The PDK used here is IHP SG13G2 with a modified .lib file: the timing, capacitance and power values were changed, while the .lef, .gds and wire RC files are unchanged. All results below are for the modified .lib, and differ from what the original PDK gives.

==> config.mk <==
export PLATFORM = ihp-sg13g2
export DESIGN_NAME = alu_sel_sequencer
export DESIGN_NICKNAME = d
export VERILOG_FILES = /design/src/rtl/alu_sel_pkg.sv /design/src/rtl/alu_sel_fifo.sv /design/src/rtl/alu_sel_sequencer.sv
export SDC_FILE = /design/constraint.sdc
export NUM_CORES = 1
export LEC_CHECK = 0
export ABC_AREA = 1
export BUFFER_PORTS_ARGS = -buffer_cell sg13g2_buf_2
export CORE_MARGIN = 24
export CORE_UTILIZATION = 40
export CTS_CLUSTER_DIAMETER = 150
export DETAILED_ROUTE_END_ITERATION = 12
export LIB_FILES = /design/modified/sg13g2_stdcell_typ_1p20V_25C.lib
export PLACE_DENSITY = 0.65
export SYNTH_ARGS = -nofsm -noshare
export SYNTH_HDL_FRONTEND = slang
export SYNTH_SLANG_ARGS = --single-unit
==> constraint.sdc <==
create_clock -name clk -period 1.4 [get_ports clk]
set_input_delay 0.21 -clock clk [delete_from_list [all_inputs] [get_ports clk]]
set_output_delay 0.21 -clock clk [all_outputs]
set_load 0.005 [all_outputs]
==> src/rtl/alu_sel_pkg.sv <==
// ============================================================================
// alu_sel_pkg : shared types, defaults and opcode constants for the ALU
//               select sequencer.  Rev 1.0
// ============================================================================
`default_nettype none

package alu_sel_pkg;

    localparam int ALU_OPW  = 4;
    localparam int ALU_NSEL = 2 ** ALU_OPW;

    typedef enum logic [1:0] {
        ST_IDLE = 2'd0,
        ST_EXEC = 2'd1,
        ST_HOLD = 2'd2
    } state_e;

    localparam logic [ALU_OPW-1:0] OP_ADD = 4'd0;
    localparam logic [ALU_OPW-1:0] OP_SUB = 4'd1;
    localparam logic [ALU_OPW-1:0] OP_AND = 4'd2;
    localparam logic [ALU_OPW-1:0] OP_OR  = 4'd3;
    localparam logic [ALU_OPW-1:0] OP_SHL = 4'd8;
    localparam logic [ALU_OPW-1:0] OP_MUL = 4'd12;

    function automatic logic [ALU_NSEL-1:0] onehot(input logic [ALU_OPW-1:0] op);
        return ALU_NSEL'(1) << op;
    endfunction

endpackage

`default_nettype wire

==> src/rtl/alu_sel_fifo.sv <==
// ============================================================================
// alu_sel_fifo : synchronous FIFO with combinational head read and
//                wrap-bit pointers.  Rev 1.0
// ============================================================================
`default_nettype none

module alu_sel_fifo #(
    parameter int WIDTH = 4,
    parameter int DEPTH = 4
) (
    input  logic             clk,
    input  logic             rst_n,
    input  logic             push,
    input  logic             pop,
    input  logic [WIDTH-1:0] din,
    output logic [WIDTH-1:0] dout,
    output logic             full,
    output logic             empty
);

    localparam int AW = $clog2(DEPTH);

    logic [WIDTH-1:0] mem_q [DEPTH];
    logic [AW:0]      wptr_q;
    logic [AW:0]      rptr_q;
    logic             do_push;
    logic             do_pop;

    assign empty   = (wptr_q == rptr_q);
    assign full    = (wptr_q[AW] != rptr_q[AW]) && (wptr_q[AW-1:0] == rptr_q[AW-1:0]);
    assign do_push = push && !full;
    assign do_pop  = pop && !empty;
    assign dout    = mem_q[rptr_q[AW-1:0]];

    // Storage needs no reset: the pointers alone define what is valid.
    always_ff @(posedge clk) begin
        if (do_push) begin
            mem_q[wptr_q[AW-1:0]] <= din;
        end
    end

    always_ff @(posedge clk or negedge rst_n) begin
        if (!rst_n) begin
            wptr_q <= '0;
            rptr_q <= '0;
        end else begin
            if (do_push) begin
                wptr_q <= wptr_q + 1'b1;
            end
            if (do_pop) begin
                rptr_q <= rptr_q + 1'b1;
            end
        end
    end

endmodule

`default_nettype wire

==> src/rtl/alu_sel_sequencer.sv <==
// ============================================================================
// alu_sel_sequencer : buffers ALU opcodes and presents a registered one-hot
//                     select, held until acknowledged.  Rev 1.0
// Optional: ALU_SEL_BYPASS_EN lets a push into an empty, ready block skip the FIFO.
// ============================================================================
`default_nettype none

module alu_sel_sequencer
    import alu_sel_pkg::*;
#(
    parameter int              OPW       = ALU_OPW,
    parameter int              NSEL      = 2 ** OPW,
    parameter int              DEPTH     = 4,
    parameter logic [NSEL-1:0] MC_MASK   = '0,
    parameter int              MC_CYCLES = 4
) (
    input  logic            clk,
    input  logic            rst_n,
    input  logic            in_valid,
    output logic            in_ready,
    input  logic [OPW-1:0]  in_op,
    output logic [NSEL-1:0] out_sel,
    output logic            out_valid,
    input  logic            out_ready,
    output logic            busy
);

    localparam int CW = $clog2(MC_CYCLES + 1);

    logic            fifo_empty;
    logic            fifo_full;
    logic [OPW-1:0]  fifo_dout;
    logic            take;
    logic            bypass;
    logic            pop;
    logic            push;
    logic            load;
    logic [OPW-1:0]  load_op;

    state_e          state_q;
    logic [NSEL-1:0] sel_q;
    logic            valid_q;
    logic [CW-1:0]   cnt_q;

    // The FSM can take a new op when idle, or when the held result is being accepted.
    assign take = (state_q == ST_IDLE) || ((state_q == ST_HOLD) && out_ready);

`ifdef ALU_SEL_BYPASS_EN
    assign bypass = take && fifo_empty && in_valid;
`else
    assign bypass = 1'b0;
`endif

    assign pop      = take && !fifo_empty;
    assign load     = pop || bypass;
    assign load_op  = bypass ? in_op : fifo_dout;
    assign in_ready = !fifo_full;
    assign push     = in_valid && in_ready && !bypass;
    assign busy     = !fifo_empty || (state_q != ST_IDLE);

    assign out_sel   = sel_q;
    assign out_valid = valid_q;

    alu_sel_fifo #(
        .WIDTH (OPW),
        .DEPTH (DEPTH)
    ) u_fifo (
        .clk   (clk),
        .rst_n (rst_n),
        .push  (push),
        .pop   (pop),
        .din   (in_op),
        .dout  (fifo_dout),
        .full  (fifo_full),
        .empty (fifo_empty)
    );

    always_ff @(posedge clk or negedge rst_n) begin
        if (!rst_n) begin
            state_q <= ST_IDLE;
            sel_q   <= '0;
            valid_q <= 1'b0;
            cnt_q   <= '0;
        end else begin
            case (state_q)
                ST_EXEC: begin
                    if (cnt_q == '0) begin
                        state_q <= ST_HOLD;
                        valid_q <= 1'b1;
                    end else begin
                        cnt_q <= cnt_q - 1'b1;
                    end
                end
                default: begin
                    if (load) begin
                        sel_q <= NSEL'(1) << load_op;
                        cnt_q <= CW'(MC_CYCLES - 1);
                        if (MC_MASK[load_op]) begin
                            state_q <= ST_EXEC;
                            valid_q <= 1'b0;
                        end else begin
                            state_q <= ST_HOLD;
                            valid_q <= 1'b1;
                        end
                    end else if ((state_q == ST_HOLD) && out_ready) begin
                        state_q <= ST_IDLE;
                        valid_q <= 1'b0;
                        sel_q   <= '0;
                    end
                end
            endcase
        end
    end

endmodule

`default_nettype wire

==> ihp-sg13g2_excerpts/config.mk <==
# Some lines of ihp-sg13g2/config.mk
# A value set with ?= is a default, which the design's own settings replace.
export DONT_USE_CELLS += \
sg13g2_lgcp_1 \
sg13g2_sighold \
sg13g2_slgcp_1 \
sg13g2_dfrbp_2
export CORE_MARGIN ?= 17.5
export PLACE_DENSITY ?= 0.65
export MIN_ROUTING_LAYER    ?= Metal2
export MAX_ROUTING_LAYER    ?= Metal5
==> ihp-sg13g2_excerpts/tech.lef <==
# Some lines of ihp-sg13g2/lef/sg13g2_tech.lef
LAYER Metal1
  TYPE ROUTING ;
  DIRECTION HORIZONTAL ;
  PITCH 0.42 ;
  WIDTH 0.16 ;
END Metal1
LAYER Metal2
  TYPE ROUTING ;
  DIRECTION VERTICAL ;
  PITCH 0.48 ;
  WIDTH 0.20 ;
END Metal2
LAYER Metal3
  TYPE ROUTING ;
  DIRECTION HORIZONTAL ;
  PITCH 0.42 ;
  WIDTH 0.20 ;
END Metal3
LAYER Metal4
  TYPE ROUTING ;
  DIRECTION VERTICAL ;
  PITCH 0.48 ;
  WIDTH 0.20 ;
END Metal4
LAYER Metal5
  TYPE ROUTING ;
  DIRECTION HORIZONTAL ;
  PITCH 0.42 ;
  WIDTH 0.20 ;
END Metal5
# Some lines of ihp-sg13g2/lef/sg13g2_stdcell.lef
SITE CoreSite
  CLASS CORE ;
  SIZE 0.48 BY 3.78 ;
END CoreSite
==> ihp-sg13g2_excerpts/setRC.tcl <==
# Some lines of ihp-sg13g2/setRC.tcl
# Resistance in kohm and capacitance in pF, per um of wire. Final timing uses extracted values instead.
set_layer_rc -layer Metal2 -resistance 2.53519E-03 -capacitance 1.69121E-04
set_layer_rc -layer Metal3 -resistance 1.54329E-03 -capacitance 1.82832E-04
set_layer_rc -layer Metal4 -resistance 6.31424E-04 -capacitance 1.66454E-04
set_layer_rc -layer Metal5 -resistance 6.84051E-04 -capacitance 8.57431E-05
set_wire_rc -signal -resistance 2.07259E-03 -capacitance 1.73072E-04
set_wire_rc -clock -resistance 2.48603E-03 -capacitance 1.44812E-04
==> ihp-sg13g2_excerpts/modified/cells.lib <==
/* modified .lib: these are not the original PDK's values */
/* An excerpt, not the whole library; the values are the modified ones that the flow read. Cells:
   for some kinds of gate, the type with the most total area after synthesis of run 1. It also
   covers part of the worst setup path after synthesis of run 1. Some of that path's arcs have their
   delay table, with only the index points near the path's slews and loads. Further tables are
   examples, with their first few index points only. Other cells, attributes and tables are omitted.
   */
/* /design/modified/sg13g2_stdcell_typ_1p20V_25C.lib (modified) */
library (sg13g2_stdcell_typ_1p20V_25C) {
  delay_model : table_lookup;
  capacitive_load_unit (1,pf);
  leakage_power_unit : "1pW";
  time_unit : "1ns";
  voltage_unit : "1V";
  nom_voltage : 1.2;
  power_lut_template (POWER_7x7ds1) {
    variable_1 : input_transition_time;
    variable_2 : total_output_net_capacitance;
  }
  lu_table_template (TIMING_DELAY_7x7ds1) {
    variable_1 : input_net_transition;
    variable_2 : total_output_net_capacitance;
  }
  power_lut_template (passive_POWER_7x1ds1) {
    variable_1 : input_transition_time;
  }
  cell (sg13g2_buf_16) {
    area : 45.36;
    pin (X) {
      direction : "output";
      function : "A";
      timing () {
        related_pin : "A";
        timing_sense : positive_unate;
        timing_type : combinational;
        cell_rise (TIMING_DELAY_7x7ds1) {
          index_1 ("0.0186, 0.0966");
          index_2 ("0.001, 0.3744, 0.624");
          values ( \
            "0.0694023, 0.161128, 0.215764", \
            "0.116076, 0.209282, 0.263803" \
          );
        }
      }
    }
    pin (A) {
      direction : "input";
      capacitance : 0.0150039;
    }
  }
  cell (sg13g2_buf_8) {
    area : 23.5872;
    cell_leakage_power : 353.272;
    pin (X) {
      direction : "output";
      function : "A";
      timing () {
        related_pin : "A";
        timing_sense : positive_unate;
        timing_type : combinational;
        cell_fall (TIMING_DELAY_7x7ds1) {
          index_1 ("0.0186, 0.0966");
          index_2 ("0.001, 0.1872");
          values ( \
            "0.0781706, 0.159444", \
            "0.124246, 0.207019" \
          );
        }
      }
    }
    pin (A) {
      direction : "input";
      capacitance : 0.00753789;
    }
  }
  cell (sg13g2_dfrbpq_1) {
    area : 48.9888;
    cell_leakage_power : 234.837;
    pin (Q) {
      direction : "output";
      function : "IQ";
      timing () {
        related_pin : "CLK";
        timing_sense : non_unate;
        timing_type : rising_edge;
        cell_rise (TIMING_DELAY_7x7ds1) {
          index_1 ("0.0186, 0.0966");
          index_2 ("0.001, 0.0234");
          values ( \
            "0.12505, 0.177245", \
            "0.155106, 0.207762" \
          );
        }
      }
    }
    pin (CLK) {
      direction : "input";
      capacitance : 0.00265889;
      internal_power () {
        rise_power (passive_POWER_7x1ds1) {
          index_1 ("0.0186, 0.0966");
          values ( \
            "0.0141399, 0.0136454" \
          );
        }
      }
    }
    pin (D) {
      direction : "input";
      capacitance : 0.00136284;
    }
    pin (RESET_B) {
      direction : "input";
      capacitance : 0.00488319;
    }
    ff (IQ,IQN) {
      clear : "RESET_B'";
      clocked_on : "CLK";
      next_state : "D";
    }
  }
  cell (sg13g2_inv_1) {
    area : 5.4432;
    cell_leakage_power : 39.692;
    pin (Y) {
      direction : "output";
      function : "!(A)";
      timing () {
        related_pin : "A";
        timing_sense : negative_unate;
        timing_type : combinational;
        cell_rise (TIMING_DELAY_7x7ds1) {
          index_1 ("0.0186, 0.0966, 0.174");
          index_2 ("0.001, 0.0234");
          values ( \
            "0.0164518, 0.0679175", \
            "0.0318667, 0.101903", \
            "0.0395674, 0.128824" \
          );
        }
      }
    }
    pin (A) {
      direction : "input";
      capacitance : 0.0025807;
    }
  }
  cell (sg13g2_nand2_1) {
    area : 7.2576;
    cell_leakage_power : 35.7481;
    pin (Y) {
      direction : "output";
      function : "!(A*B)";
      timing () {
        related_pin : "A";
        timing_sense : negative_unate;
        timing_type : combinational;
        cell_fall (TIMING_DELAY_7x7ds1) {
          index_1 ("0.0186, 0.0966");
          index_2 ("0.001, 0.0234");
          values ( \
            "0.022009, 0.0906237", \
            "0.0386398, 0.120887" \
          );
        }
      }
      internal_power () {
        related_pin : "B";
        rise_power (POWER_7x7ds1) {
          index_1 ("0.0186, 0.0966");
          index_2 ("0.001, 0.0234");
          values ( \
            "0.00220587, 0.00237271", \
            "0.00203336, 0.00221878" \
          );
        }
      }
    }
    pin (A) {
      direction : "input";
      capacitance : 0.00259734;
    }
    pin (B) {
      direction : "input";
      capacitance : 0.00268031;
    }
  }
  cell (sg13g2_nand2_2) {
    area : 10.8864;
    pin (Y) {
      direction : "output";
      function : "!(A*B)";
      timing () {
        related_pin : "B";
        timing_sense : negative_unate;
        timing_type : combinational;
        cell_rise (TIMING_DELAY_7x7ds1) {
          index_1 ("0.0186, 0.0966");
          index_2 ("0.001, 0.0468");
          values ( \
            "0.0179673, 0.065937", \
            "0.0356041, 0.0974579" \
          );
        }
      }
    }
    pin (A) {
      direction : "input";
      capacitance : 0.00503246;
    }
    pin (B) {
      direction : "input";
      capacitance : 0.00514182;
    }
  }
  cell (sg13g2_nand3_1) {
    area : 9.072;
    pin (Y) {
      direction : "output";
      function : "!(A*B*C)";
      timing () {
        related_pin : "A";
        timing_sense : negative_unate;
        timing_type : combinational;
        cell_fall (TIMING_DELAY_7x7ds1) {
          index_1 ("0.0186, 0.0966");
          index_2 ("0.001, 0.0234, 0.039");
          values ( \
            "0.0320686, 0.131577, 0.199513", \
            "0.050677, 0.158469, 0.226792" \
          );
        }
      }
    }
    pin (A) {
      direction : "input";
      capacitance : 0.00259179;
    }
    pin (B) {
      direction : "input";
      capacitance : 0.00270854;
    }
    pin (C) {
      direction : "input";
      capacitance : 0.00268125;
    }
  }
  cell (sg13g2_nor2_1) {
    area : 7.2576;
    cell_leakage_power : 41.4618;
    pin (Y) {
      direction : "output";
      function : "!(A+B)";
      timing () {
        related_pin : "A";
        timing_sense : negative_unate;
        timing_type : combinational;
        cell_rise (TIMING_DELAY_7x7ds1) {
          index_1 ("0.0186, 0.0966");
          index_2 ("0.001, 0.0234, 0.039");
          values ( \
            "0.0302025, 0.1245, 0.189141", \
            "0.0472396, 0.146909, 0.211767" \
          );
        }
      }
      internal_power () {
        related_pin : "B";
        rise_power (POWER_7x7ds1) {
          index_1 ("0.0186, 0.0966, 0.174");
          index_2 ("0.001, 0.0234, 0.039");
          values ( \
            "0.00264085, 0.00313479, 0.00313775", \
            "0.00254223, 0.00283533, 0.00287733", \
            "0.0027244, 0.00280918, 0.00283169" \
          );
        }
      }
    }
    pin (A) {
      direction : "input";
      capacitance : 0.00276702;
    }
    pin (B) {
      direction : "input";
      capacitance : 0.00265634;
    }
  }
  cell (sg13g2_o21ai_1) {
    area : 9.072;
    cell_leakage_power : 82.316;
    pin (Y) {
      direction : "output";
      function : "!((A1+A2)*B1)";
      timing () {
        related_pin : "A1";
        timing_sense : negative_unate;
        timing_type : combinational;
        cell_rise (TIMING_DELAY_7x7ds1) {
          index_1 ("0.0186, 0.0966");
          index_2 ("0.001, 0.0234, 0.039");
          values ( \
            "0.0594889, 0.199028, 0.294576", \
            "0.08486, 0.227868, 0.323668" \
          );
        }
      }
    }
    pin (A1) {
      direction : "input";
      capacitance : 0.0034727;
    }
    pin (A2) {
      direction : "input";
      capacitance : 0.00344082;
    }
    pin (B1) {
      direction : "input";
      capacitance : 0.00330592;
    }
  }
  cell (sg13g2_tiehi) {
    area : 7.2576;
    cell_leakage_power : 33.0977;
    pin (L_HI) {
      direction : "output";
      function : "1";
    }
  }
  cell (sg13g2_xnor2_1) {
    area : 14.5152;
    cell_leakage_power : 138.285;
    pin (Y) {
      direction : "output";
      function : "!(A^B)";
      timing () {
        related_pin : "A";
        timing_sense : non_unate;
        timing_type : combinational;
        cell_rise (TIMING_DELAY_7x7ds1) {
          index_1 ("0.0186, 0.0966");
          index_2 ("0.001, 0.0234, 0.039");
          values ( \
            "0.0582038, 0.199464, 0.295691", \
            "0.0876734, 0.233884, 0.330501" \
          );
        }
      }
    }
    pin (A) {
      direction : "input";
      capacitance : 0.0047223;
    }
    pin (B) {
      direction : "input";
      capacitance : 0.00427418;
    }
  }
}
(results with the modified .lib)
# Yosys cells after proc, flatten, opt, wreduce, memory -nomap -nowiden
# Memories as Yosys holds them, arrays and structs flattened.
# Index checks and enable logic that the tools add are counted.
word_totals:
  output_inout_bits: 19
  mem_bits_rw: 16
  word_cells: 58
  reg_bits: 28
  memories: 2
  rom_bits: 16
memory_table:
  columns: ["name", "words", "width", "read_ports", "rd_clocked_by_memory_dff", "write_ports", "line_no", "text"]
  rows:
  - ["(name not given)", 16, 1, 1, 0, 0, "alu_sel_sequencer.sv:98", "if (MC_MASK[load_op]) begin"]
  - ["u_fifo.mem_q", 4, 4, 1, 0, 1, "alu_sel_fifo.sv:23", "logic [WIDTH-1:0] mem_q [DEPTH];"]
classes:
  n_mux: 18
  reduce_logical: 19
  add_sub_neg: 3
  magnitude_cmp: 1
  n_shift: 1
  n_bitwise: 1
  eq_ne: 7
op_table:
  columns: ["operator", "count"]
  rows:
  - ["16-bit 2-to-1 mux", 2]
  - ["1-bit by 4-bit left shift with 16-bit output, first input constant", 1]
  - ["2-bit 2-to-1 mux", 5]
  - ["3-bit 2-to-1 mux", 3]
  - ["1-bit 2-to-1 mux", 8]
  - ["3-bit by 1-bit adder with 3-bit output, second input constant", 2]
  - ["1-bit logical AND", 6]
  - ["2-bit AND reduction", 3]
  - ["2-bit nonzero test", 3]
  - ["4-bit by 5-bit less-than comparator with 1-bit output, second input constant", 1]
  - ["2-bit != test, second input constant", 2]
  - ["3-bit equality test", 1]
  - ["3-bit logical NOT", 1]
  - ["3-bit nonzero test", 1]
  - ["3-bit by 1-bit subtractor with 3-bit output, second input constant", 1]
  - ["2-bit by 1-bit equality test with 1-bit output, second input constant", 1]
  - ["2-bit equality test", 1]
  - ["2-bit equality test, second input constant", 1]
  - ["1-bit logical NOT", 2]
  - ["2-bit logical NOT", 1]
  - ["1-bit logical OR", 2]
  - ["1-bit != test", 1]
  - ["1-bit inverter", 1]

# Depth between registers and ports, before layout
# Gate-level depths: netlist of run 1.
depth:
  word_depth: 7
  depth_mapped: 10
  mapped_depth_nobuf: 9

# Hierarchy
# A second synthesis of run 1 with hierarchy kept.
unflattened:
  cells_unflattened: 249
  hier_area_um2: 3886.4
by_module_without_submodules:
  columns: ["module", "cells_each", "instances", "area_each_um2"]
  rows:
  - ["alu_sel_fifo", 158, 1, 2398.6]
  - ["alu_sel_sequencer", 91, 1, 1487.8]

# Worst setup path before layout of run 1
# Ideal clock, no wire load.
synth_timing:
  kind: "register -> output"
  from: "register u_fifo.rptr_q[1]"
  to: "output in_ready"
  path_slack_ps: 596
  path_stages_with_launch: 7
  arrival_time_ps: 594
  path_buffers: 3
  t_required_ps: 1190
  cell_sequence: "dfrbpq_1 > buf_16 > nand2_1 > nand2_2 > nand3_1 > buf_8 > buf_8"
synth_between:
  elab_chain_len: 3
synth_rtl:
  columns: ["item", "line_no", "text"]
  rows:
  - ["start: declaration", "alu_sel_fifo.sv:25", "logic [AW:0] rptr_q;"]
  - ["start signal: assignment", "alu_sel_fifo.sv:51", "rptr_q <= rptr_q + 1'b1;"]
  - ["2-bit equality test", "alu_sel_fifo.sv:30", "assign full = (wptr_q[AW] != rptr_q[AW]) && (wptr_q[AW-1:0] == rptr_q[AW-1:0]);"]
  - ["1-bit logical AND", "alu_sel_fifo.sv:30", null]
  - ["1-bit logical NOT", "alu_sel_sequencer.sv:57", "assign in_ready = !fifo_full;"]
  - ["end: declaration", "alu_sel_sequencer.sv:20", "output logic in_ready,"]
# Every way passes these cells.

# Final worst setup path of run 1
layout_timing:
  from: "register u_fifo.rptr_q[0]"
  to: "output in_ready"
# The elaborated chain is that of the path after synthesis.

# The excerpt's cells in the synthesized netlist of run 1
synth_cell_usage:
  columns: ["cell_type", "count", "total_area_um2"]
  rows:
  - ["dfrbpq_1", 39, 1910.6]
  - ["nand2_1", 94, 682.2]
  - ["nand3_1", 32, 290.3]
  - ["nor2_1", 35, 254.0]
  - ["buf_8", 5, 117.9]
  - ["buf_16", 2, 90.7]
  - ["inv_1", 11, 59.9]
  - ["nand2_2", 5, 54.4]
  - ["xnor2_1", 1, 14.5]
  - ["o21ai_1", 1, 9.1]
  - ["tiehi", 1, 7.3]
  - ["types not in the excerpt (9)", 37, 368.3]
  - ["all cells", 263, 3859.2]

# Slew, load and delay along the worst setup path after synthesis of run 1
# Ideal clock, no wire load.
synth_path_start:
  kind: "register -> output"
  launch_clk_at_ns: 0.0000
synth_path_arcs:
  columns: ["cell_type", "pins", "edges", "in_slew_ns", "fanout", "output_load_pF", "cell_delay_ns", "t_out_ns"]
  rows:
  - ["dfrbpq_1", "CLK->Q", "rise->rise", 0.0000, 1, 0.0153, 0.1510, 0.1510]
  - ["buf_16", "A->X", "rise->rise", 0.0575, 10, 0.0402, 0.1024, 0.2534]
  - ["nand2_1", "A->Y", "rise->fall", 0.0318, 1, 0.0049, 0.0373, 0.2907]
  - ["nand2_2", "B->Y", "fall->rise", 0.0324, 2, 0.0052, 0.0258, 0.3164]
  - ["nand3_1", "A->Y", "rise->fall", 0.0195, 1, 0.0074, 0.0608, 0.3772]
  - ["buf_8", "A->X", "fall->fall", 0.0624, 5, 0.0298, 0.1168, 0.4940]
  - ["buf_8", "A->X", "fall->fall", 0.0349, 10, 0.0280, 0.0996, 0.5936]
synth_capture:
  arrival_time_ns: 0.5936
  t_required_ns: 1.1900
  path_slack_ns: 0.5964

(results with the modified .lib)
==> results of run 1 <==
power groups by stage:
stage | clock network, mW | logic [mW] | registers (mW)
after floorplan | 0 | 1.22 | 2.83
after global placement | 0 | 1.37 | 2.89
after detailed placement | 0 | 1.39 | 2.89
after CTS | 0.484 | 1.39 | 2.86
after global routing | 0.535 | 1.58 | 2.90
final | 0.469 | 1.38 | 2.86
through the flow:
step / instance area (sq um) / setup WS (ps) / utilization, % / hold slack [ps] / total power, mW
after detailed placement: 4093 / 412.3 / 44.24 / 213.0 / 4.278
after global routing: 4229 / 87.52 / 45.71 / 82.84 / 5.019
after floorplan: 3968 / 596.4 / - / 200.3 / 4.054
after global placement: 4093 / 437.8 / 44.24 / 211.3 / 4.261
after CTS: 4229 / 199.1 / 45.71 / 88.88 / 4.740
final: 4229 / 223.7 / 45.71 / 108.3 / 4.708
sequential cells by signal, summed over array words and instances (netlist names):
| signal | cells |
|---|---|
| u_fifo.wptr_q | 3 |
| out_valid | 1 |
| u_fifo.mem_q | 16 |
| out_sel | 16 |
| u_fifo.rptr_q | 3 |
worst max-delay path, cell delays in order (launching register included):
cell,delay [ps]
dfrbpq_1,200
inv_1,80
nand2_1,50
nand2_2,30
nand3_1,160
buf_2,160
cells in the mapped netlist:
cell type / number
buf_16: 2
tiehi: 1
nand4_1: 16
nor2_2: 1
inv_1: 11
nand2b_1: 2
nor2_1: 35
nand3_1: 32
dfrbpq_1: 39
nand2_2: 5
buf_1: 2
nor2b_2: 1
nor2b_1: 7
xnor2_1: 1
buf_2: 2
nand2_1: 94
o21ai_1: 1
nor3_1: 5
inv_4: 1
buf_8: 5
layout make-up:
class / count / area share (%)
clock inverter: 1 / 0.1287
inverter: 12 / 1.673
sequential: 39 / 45.17
multi-input combinational: 200 / 38.52
tie: 16 / 2.746
timing repair buffer: 44 / 8.666
clock buffer: 9 / 3.089
metal layers:
layer   GRT usage, %  share of wire (%)
Metal5             0                  0
Metal4             0               0.77
Metal3         8.094                 48
Metal2         10.46                 51
kinds of logic after synthesis:
logic type / after synthesis / share of synthesized area (%)
simple gates: 198 / 41.61
flops: 39 / 49.51
buf+inv: 23 / 8.087
compound gates: 1 / 0.2351
xor+xnor: 1 / 0.3761
other cells: 1 / 0.1881
final timing paths:
check | to | slack [ps] | startpoint | cells past startpoint
worst max-delay path | in_ready | 220 | u_fifo.rptr_q[0] | 5
max in group asynchronous | u_fifo.wptr_q[1] | 880 | rst_n | 2
worst min register to register | u_fifo.mem_q[2][3] | 220 | u_fifo.mem_q[2][3] | 2
worst min-delay path | out_valid | 110 | out_ready | 4
min in group asynchronous | out_sel[7] | 160 | rst_n | 1
worst max register to register | out_sel[13] | 390 | u_fifo.rptr_q[1] | 10
==> impl_metrics.env, run 1 <==
export IMPL_p_leak_nw=181.9
export IMPL_wl_metal3_um=3255
export IMPL_powerDensity_nw_per_um2=1113
export IMPL_required_ps=1190
export IMPL_drtIter0Drc=68
export IMPL_wl_metal2_um=3458
export IMPL_globalRouteOverflowTotal=0
export IMPL_detail_route_wirelength_um=6766
export IMPL_io_pins=27
export IMPL_drt_pass1_iterations=4
export IMPL_internal_power_mw=3.508
export IMPL_fin_setup_tns_ps=0
export IMPL_worstSetupEndpointType="primary output"
export IMPL_mostFrequentLayoutCell="nand2_1"
export IMPL_clock_root_buffer="buf_4"
export IMPL_dr_total_vias=1806
export IMPL_yosysTopAreaCell="dfrbpq_1"
export IMPL_switching_power_mw=1.200
export IMPL_fmax_ghz=0.8501
export IMPL_post_synth_cell_area_avg_sq_um=14.67
export IMPL_layout_common_cells="nand2_1, dfrbpq_1, nor2_1"
export IMPL_fin_nets=330
export IMPL_critical_path_class="flip-flop to primary output"
export IMPL_cts_buffer_depth=2
export IMPL_die_h_um=146.2
export IMPL_die_x_um=146.2
export IMPL_worstPathArrival_ps=970
export IMPL_start_kind="flip-flop"
export IMPL_fin_crit_sh_pct=84.02
export IMPL_yosysTopAreaCellShare_pct=49.51
export IMPL_netlist_top_cells_area="dfrbpq_1, nand2_1, nand3_1"
export IMPL_fanout_violations=0
export IMPL_gp_congestion=0.5080
export IMPL_rsz0062_at_grt="no"
export IMPL_tapCellCount=0
export IMPL_ys_warn_count=1
export IMPL_cts_made_buffers=9
export IMPL_fillers=574
export IMPL_seq_power_share_pct=60.8
export IMPL_htree_levels=3
export IMPL_synth_cell_types=20
export IMPL_syn_area_sq_um=3859
export IMPL_ir_drop_mv=10.57
export IMPL_clk_pin_slew_worst_paths_ps=50
export IMPL_synth_seq_area_share_pct=49.51
export IMPL_drc=0
export IMPL_cap_violations=0
export IMPL_status="finished clean"
export IMPL_antenna_found_initial=0
export IMPL_cts_hold_buf=0
export IMPL_grt_max_degree=9
export IMPL_ant_nets=0
export IMPL_swShare_pct=25.49
export IMPL_area_growth_pct=9.591
export IMPL_cts_resized_gates=0
export IMPL_cp_max_fo=7
export IMPL_tightest_slew_ps=281.4
export IMPL_die_area_sq_um=21380
export IMPL_slew_viol_final=0
export IMPL_clkPwrFrac_pct=10.0
export IMPL_instances_no_fill=321
export IMPL_seqCellArea_sq_um=1911
export IMPL_multi_input_area_sq_um=1629
export IMPL_layout_drive_gt1_share_pct=13.40
export IMPL_cts_tree="built"
export IMPL_grt_pass1_wl_um=10850
export IMPL_metal4_length_um=52
export IMPL_antennaDiodeCount=0
export IMPL_hold_violations=0
export IMPL_power_frac_comb_pct=29.3
export IMPL_fin_skew_ps=5.873
export IMPL_slew_headroom_pct=88.78
export IMPL_hpwlAfterDp_um=5361
export IMPL_min_delay_path_class="input pin to flip-flop"
export IMPL_grt_usage_pct=4.582
export IMPL_finalSetupViolations=0
export IMPL_clk_latency_ps=290
export IMPL_postCtsSetupBuffers=0
export IMPL_grt_pass1_vias=1851
export IMPL_coreArea_sq_um=9253
export IMPL_io_buffers=26
export IMPL_start_util_pct=41.71
export IMPL_period_needed_ps=1176
export IMPL_postSynthCellCount=263
export IMPL_row_count=25
export IMPL_dp_cells=311
export IMPL_wire_per_inst_um=21.08
export IMPL_cts_sinks=39
export IMPL_synth_seq_cells=39
export IMPL_vias_per_cell=5.626
Note: power is estimated with default switching activity, not from simulation.
==> inputs of run 2 (changes only) <==
clock period = 1.17 ns   (was 1.4 ns; I/O delays follow)
(results with the modified .lib)
==> run 2 against run 1 <==
Sequential power is 20% higher. Die area stayed put. Design area is 0.39% higher. Largest power group unchanged. First-iteration DRC count is 1.5% lower. Core utilization is 0.18 points higher.
==> impl_metrics.env, run 2 (synthesis gave the netlist of run 1 again) <==
export IMPL_status="finished clean"
export IMPL_row_count=25
export IMPL_antenna_found_initial=0
export IMPL_worstPathArrival_ps=860
export IMPL_p_leak_nw=179.7
export IMPL_htree_levels=3
export IMPL_power_total_mw=5.646
export IMPL_tapCellCount=0
export IMPL_cts_tree="built"
export IMPL_metal4_length_um=99
export IMPL_grt_usage_pct=4.507
export IMPL_fin_skew_ps=4.337
export IMPL_tightest_slew_ps=279.1
export IMPL_worstSetupEndpointType="primary output"
export IMPL_fin_setup_tns_ps=0
export IMPL_hold_violations=0
export IMPL_area_growth_pct=10.01
export IMPL_worstSetupStartpoint="u_fifo.wptr_q[1]"
export IMPL_globalRouteOverflowTotal=0
export IMPL_cp_max_fo=6
export IMPL_clk_latency_ps=280
export IMPL_r2r_end="out_sel[13]"
export IMPL_crit_reg2reg_launch="u_fifo.rptr_q[1]"
export IMPL_rsz0062_at_grt="no"
export IMPL_io_pins=27
export IMPL_drt_pass1_iterations=4
export IMPL_layout_common_cells="nand2_1, dfrbpq_1, nor2_1"
export IMPL_wire_per_inst_um=20.82
export IMPL_slew_viol_final=0
export IMPL_min_delay_path_class="input pin to flip-flop"
export IMPL_period_needed_ps=1031
export IMPL_coreArea_sq_um=9253
export IMPL_drc=0
export IMPL_fanout_violations=0
export IMPL_clk_pin_slew_worst_paths_ps=50
export IMPL_start_util_pct=41.71
export IMPL_wl_metal3_um=3256
export IMPL_hp_start="out_ready"
export IMPL_hold_path_cell_count=4
export IMPL_required_ps=990
export IMPL_fmax_ghz=0.9703
export IMPL_cts_made_buffers=9
export IMPL_grt_pass1_wl_um=10940
export IMPL_fin_crit_sh_pct=88.09
export IMPL_die_h_um=146.2
export IMPL_crit_path_end="busy"
export IMPL_antennaDiodeCount=0
export IMPL_grt_max_degree=9
export IMPL_wl_metal2_um=3349
export IMPL_finalSetupViolations=0
export IMPL_fin_nets=331
export IMPL_cts_sinks=39
export IMPL_r2r_slack_ps=210
export IMPL_start_kind="flip-flop"
export IMPL_gp_congestion=0.5168
export IMPL_dp_cells=310
export IMPL_die_x_um=146.2
export IMPL_hpwlAfterDp_um=5353
export IMPL_ant_nets=0
export IMPL_cts_buffer_depth=2
export IMPL_cap_violations=0
export IMPL_io_buffers=26
export IMPL_die_area_sq_um=21380
export IMPL_grt_pass1_vias=1883
export IMPL_r2r_cells=10
export IMPL_instances_no_fill=322
export IMPL_powerDensity_nw_per_um2=1330
export IMPL_detail_route_wirelength_um=6704
export IMPL_drtIter0Drc=67
export IMPL_slew_headroom_pct=88.87
export IMPL_dr_total_vias=1792
export IMPL_layout_drive_gt1_share_pct=14.91
export IMPL_vias_per_cell=5.565
export IMPL_critical_path_class="flip-flop to primary output"
export IMPL_mostFrequentLayoutCell="nand2_1"
export IMPL_ir_drop_mv=15.77
export IMPL_clock_root_buffer="buf_4"
## run 2: area by class of cell
cell class / instances / area, sq um
fillers: 586 / 5008
clock buffers: 9 / 130.6
inverters: 12 / 72.58
clock inverters: 1 / 5.443
flip-flops and latches: 39 / 1912
tie cells: 16 / 116.1
multi-input cells: 200 / 1629
repair buffers: 45 / 379.2
## run 2: where the power goes
part,internal (mW),switching [mW]
sequential,3.21,0.214
clock,0.272,0.278
combinational,0.734,0.935
total,4.22,1.43
## run 2: how the worst min path moves through the flow
stage / slack [ps] / endpoint
after global placement: 210 / u_fifo.mem_q[2][3]
after global routing: 60 / u_fifo.mem_q[1][1]
final: 80 / out_valid
after detailed placement: 210 / u_fifo.mem_q[1][0]
after CTS: 60 / out_valid
after floorplan: 200 / u_fifo.mem_q[2][2]
## run 2: timing repair
item,in CTS,in global routing
setup endpoints to repair,0,2
resized for setup,0,2
setup buffers,0,2
hold buffers,0,0
endpoints found under the hold margin,0,0
## run 2: metal layers
metal	vias to the layer above	track usage (%)	share of wire (%)
Metal5	-	0	0
Metal3	9	7.947	49
Metal1	981	-	-
Metal4	0	0	1.5
Metal2	802	10.31	50
## run 2: stage by stage
step	setup slack (ps)	hold slack, ps	utilization [%]	instance area (sq um)
floorplan	397.2	200.3	-	3968
global placement	242.1	208.9	44.22	4091
detailed placement	219.3	211.5	44.22	4091
CTS	47.82	64.71	45.69	4228
global route	13.45	55.22	45.88	4246
finish	139.4	81.80	45.88	4246
## run 2: worst max-delay path, cell delays in order (launching register included)
cell and delay (ps):
dfrbpq_1 180, inv_1 50, nand2_2 40, nand2_2 20
nand3_1 100, inv_1 50, nand2_1 30, buf_2 90
==> inputs of run 3 (changes only) <==
ABC_AREA = unset   (was 1)
PLACE_DENSITY = 0.66   (was 0.65)
(results with the modified .lib)
==> run 3 against run 2 <==
Routed wire length fell by 13%. Total power rose by 4.5%. Global-route usage fell by 0.31 points. Final cell count fell by 36%. Count of clock-buffer cells in the layout did not move. Register-to-register slack got worse by 140 ps. Largest power group unchanged. Highest routed layer unchanged.
==> impl_metrics.env, run 3 <==
export IMPL_postPlaceCellArea_sq_um=3531
export IMPL_grt_usage_pct=4.199
export IMPL_hp_start="in_valid"
export IMPL_slowest_delay_ps=220
export IMPL_cp_buffers_inverters=2
export IMPL_syn_area_sq_um=3264
export IMPL_cp_top_family="simple AND/OR/NAND/NOR gates"
export IMPL_synthFlopType="dfrbpq_1"
export IMPL_hold_path_cell_count=3
export IMPL_coreArea_sq_um=7845
export IMPL_gp_congestion=0.5260
export IMPL_grt_max_degree=9
export IMPL_cts_buffer_depth=2
export IMPL_fin_nets=216
export IMPL_postSynthCellCount=141
export IMPL_period_needed_ps=1102
export IMPL_drc=0
export IMPL_yosysTopAreaCellShare_pct=58.53
export IMPL_io_buffers=26
export IMPL_powerDensity_nw_per_um2=1544
export IMPL_grt_pass1_vias=1270
export IMPL_worstPathArrival_ps=930
export IMPL_crit_reg2reg_launch="u_fifo.wptr_q[1]"
export IMPL_globalRouteOverflowTotal=0
export IMPL_final_area_sq_um=3819
export IMPL_postLayoutCoreUtil_pct=48.68
export IMPL_cts_made_buffers=9
export IMPL_finalSetupViolations=0
export IMPL_fanout_violations=0
export IMPL_mostFrequentLayoutCell="dfrbpq_1"
export IMPL_vias_per_cell=6.087
export IMPL_drt_pass1_iterations=4
export IMPL_start_kind="flip-flop"
export IMPL_antenna_found_initial=0
export IMPL_layout_common_cells="dfrbpq_1, o21ai_1, buf_2"
export IMPL_die_h_um=138.3
export IMPL_fin_skew_ps=4.268
export IMPL_slew_headroom_pct=89.88
export IMPL_status="finished clean"
export IMPL_synth_common_cells="dfrbpq_1, o21ai_1, mux2_1"
export IMPL_drtIter0Drc=71
export IMPL_cap_violations=0
export IMPL_worstSetupEndpointType="primary output"
export IMPL_r2r_cells=6
export IMPL_holdPathEnd="u_fifo.wptr_q[0]"
export IMPL_synth_seq_area_share_pct=58.53
export IMPL_start_util_pct=41.60
export IMPL_min_delay_path_class="input pin to flip-flop"
export IMPL_tapCellCount=0
export IMPL_wire_per_inst_um=28.08
export IMPL_cts_tree="built"
export IMPL_cp_max_fo=6
export IMPL_row_count=23
export IMPL_fin_crit_sh_pct=94.20
export IMPL_hold_worst_slack_ps=134.0
export IMPL_pre_cts_slack_ps=38.93
export IMPL_tightest_slew_ps=253.7
export IMPL_critical_path_class="flip-flop to primary output"
export IMPL_worstSetupStartpoint="u_fifo.wptr_q[0]"
export IMPL_layout_drive_gt1_share_pct=22.71
export IMPL_area_growth_pct=17.01
export IMPL_layout_setup_ws_ps=67.81
export IMPL_netlist_top_cells_area="dfrbpq_1, mux2_1, o21ai_1"
export IMPL_post_synth_cell_area_avg_sq_um=23.15
export IMPL_rsz0062_at_grt="yes"
export IMPL_hold_violations=0
export IMPL_fmax_ghz=0.9073
export IMPL_synth_seq_cells=39
export IMPL_clk_pin_slew_worst_paths_ps=50
export IMPL_die_area_sq_um=19140
export IMPL_p_leak_nw=154.4
export IMPL_antennaDiodeCount=0
export IMPL_ir_drop_mv=21.67
export IMPL_crit_slowest_cell="and4_2"
export IMPL_clock_root_buffer="buf_4"
export IMPL_cts_sinks=39
export IMPL_dr_total_vias=1260
export IMPL_required_ps=990
export IMPL_cp_num_cells=4
export IMPL_synth_cell_types=19
export IMPL_slew_viol_final=0
export IMPL_grt_pass1_wl_um=8697
export IMPL_synth_most_common_cell="dfrbpq_1"
export IMPL_yosysTopAreaCell="dfrbpq_1"
export IMPL_ys_warn_count=1
export IMPL_detail_route_wirelength_um=5812
export IMPL_io_pins=27
export IMPL_clk_latency_ps=280
export IMPL_die_x_um=138.3
export IMPL_ant_nets=0
export IMPL_cp_cell_sequence="xnor2_1 > and4_2 > inv_2 > buf_8"
export IMPL_fillers=451
export IMPL_fin_setup_tns_ps=0
export IMPL_htree_levels=3
export IMPL_cts_hold_buf=0
export IMPL_hpwlAfterDp_um=4302
export IMPL_r2r_end="u_fifo.mem_q[0][0]"
export IMPL_r2r_slack_ps=70
==> run 3: cells by family after synthesis <==
family	share of synthesized area (%)
buf+inv	7.782
simple gates	7.004
mux	13.56
flops	58.53
xor+xnor	4.002
other cells	0.2223
compound gates	8.894
==> run 3: layout make-up <==
cell class | instances | area, sq um | area share, %
clock buffer | 9 | 130.6 | 3.420
clock inverter | 1 | 5.443 | 0.1425
inverter | 6 | 34.47 | 0.9026
multi-input combinational | 84 | 1092 | 28.60
sequential | 39 | 1914 | 50.12
tie | 16 | 116.1 | 3.040
timing repair buffer | 52 | 526.2 | 13.78
==> run 3: worst min-delay path: cells and delay by family <==
family / cells / cell delay (ps)
xor+xnor: 1 / 60
buf+inv: 1 / 110
simple gates: 1 / 40
==> run 3: power breakdown <==
part	switching [mW]	internal [mW]
clock	0.282	0.272
sequential	0.234	3.38
combinational	0.828	0.904
==> run 3: metrics by stage <==
step / cells / total power, mW
6_report: 207 / 5.898
5_1_grt: 207 / 6.207
4_1_cts: 198 / 5.817
3_5_place_dp: 186 / 5.247
3_3_place_gp: 186 / 5.173
2_1_floorplan: 156 / 4.880
==> run 3: what timing repair did <==
action / in CTS / in global routing
pin swaps: 3 / 6
setup buffers: 2 / 9
gates resized for setup: 0 / 6
setup endpoints to repair: 2 / 29
==> run 3: worst max-delay path by stage <==
stage	slack, ps	to
floorplan	160	u_fifo.mem_q[0][0]
global placement	70	out_sel[0]
detailed placement	40	out_sel[1]
CTS	8	u_fifo.mem_q[3][0]
global route	-30	u_fifo.mem_q[0][0]
finish	70	busy
==> run 3: per-layer routing <==
metal   track usage, %  up-vias  routed length, um
Metal1               -      656                  -
Metal2           10.58      578               3133
Metal3           6.663       26               2556
Metal4               0        0                122
Metal5               0        -                  0
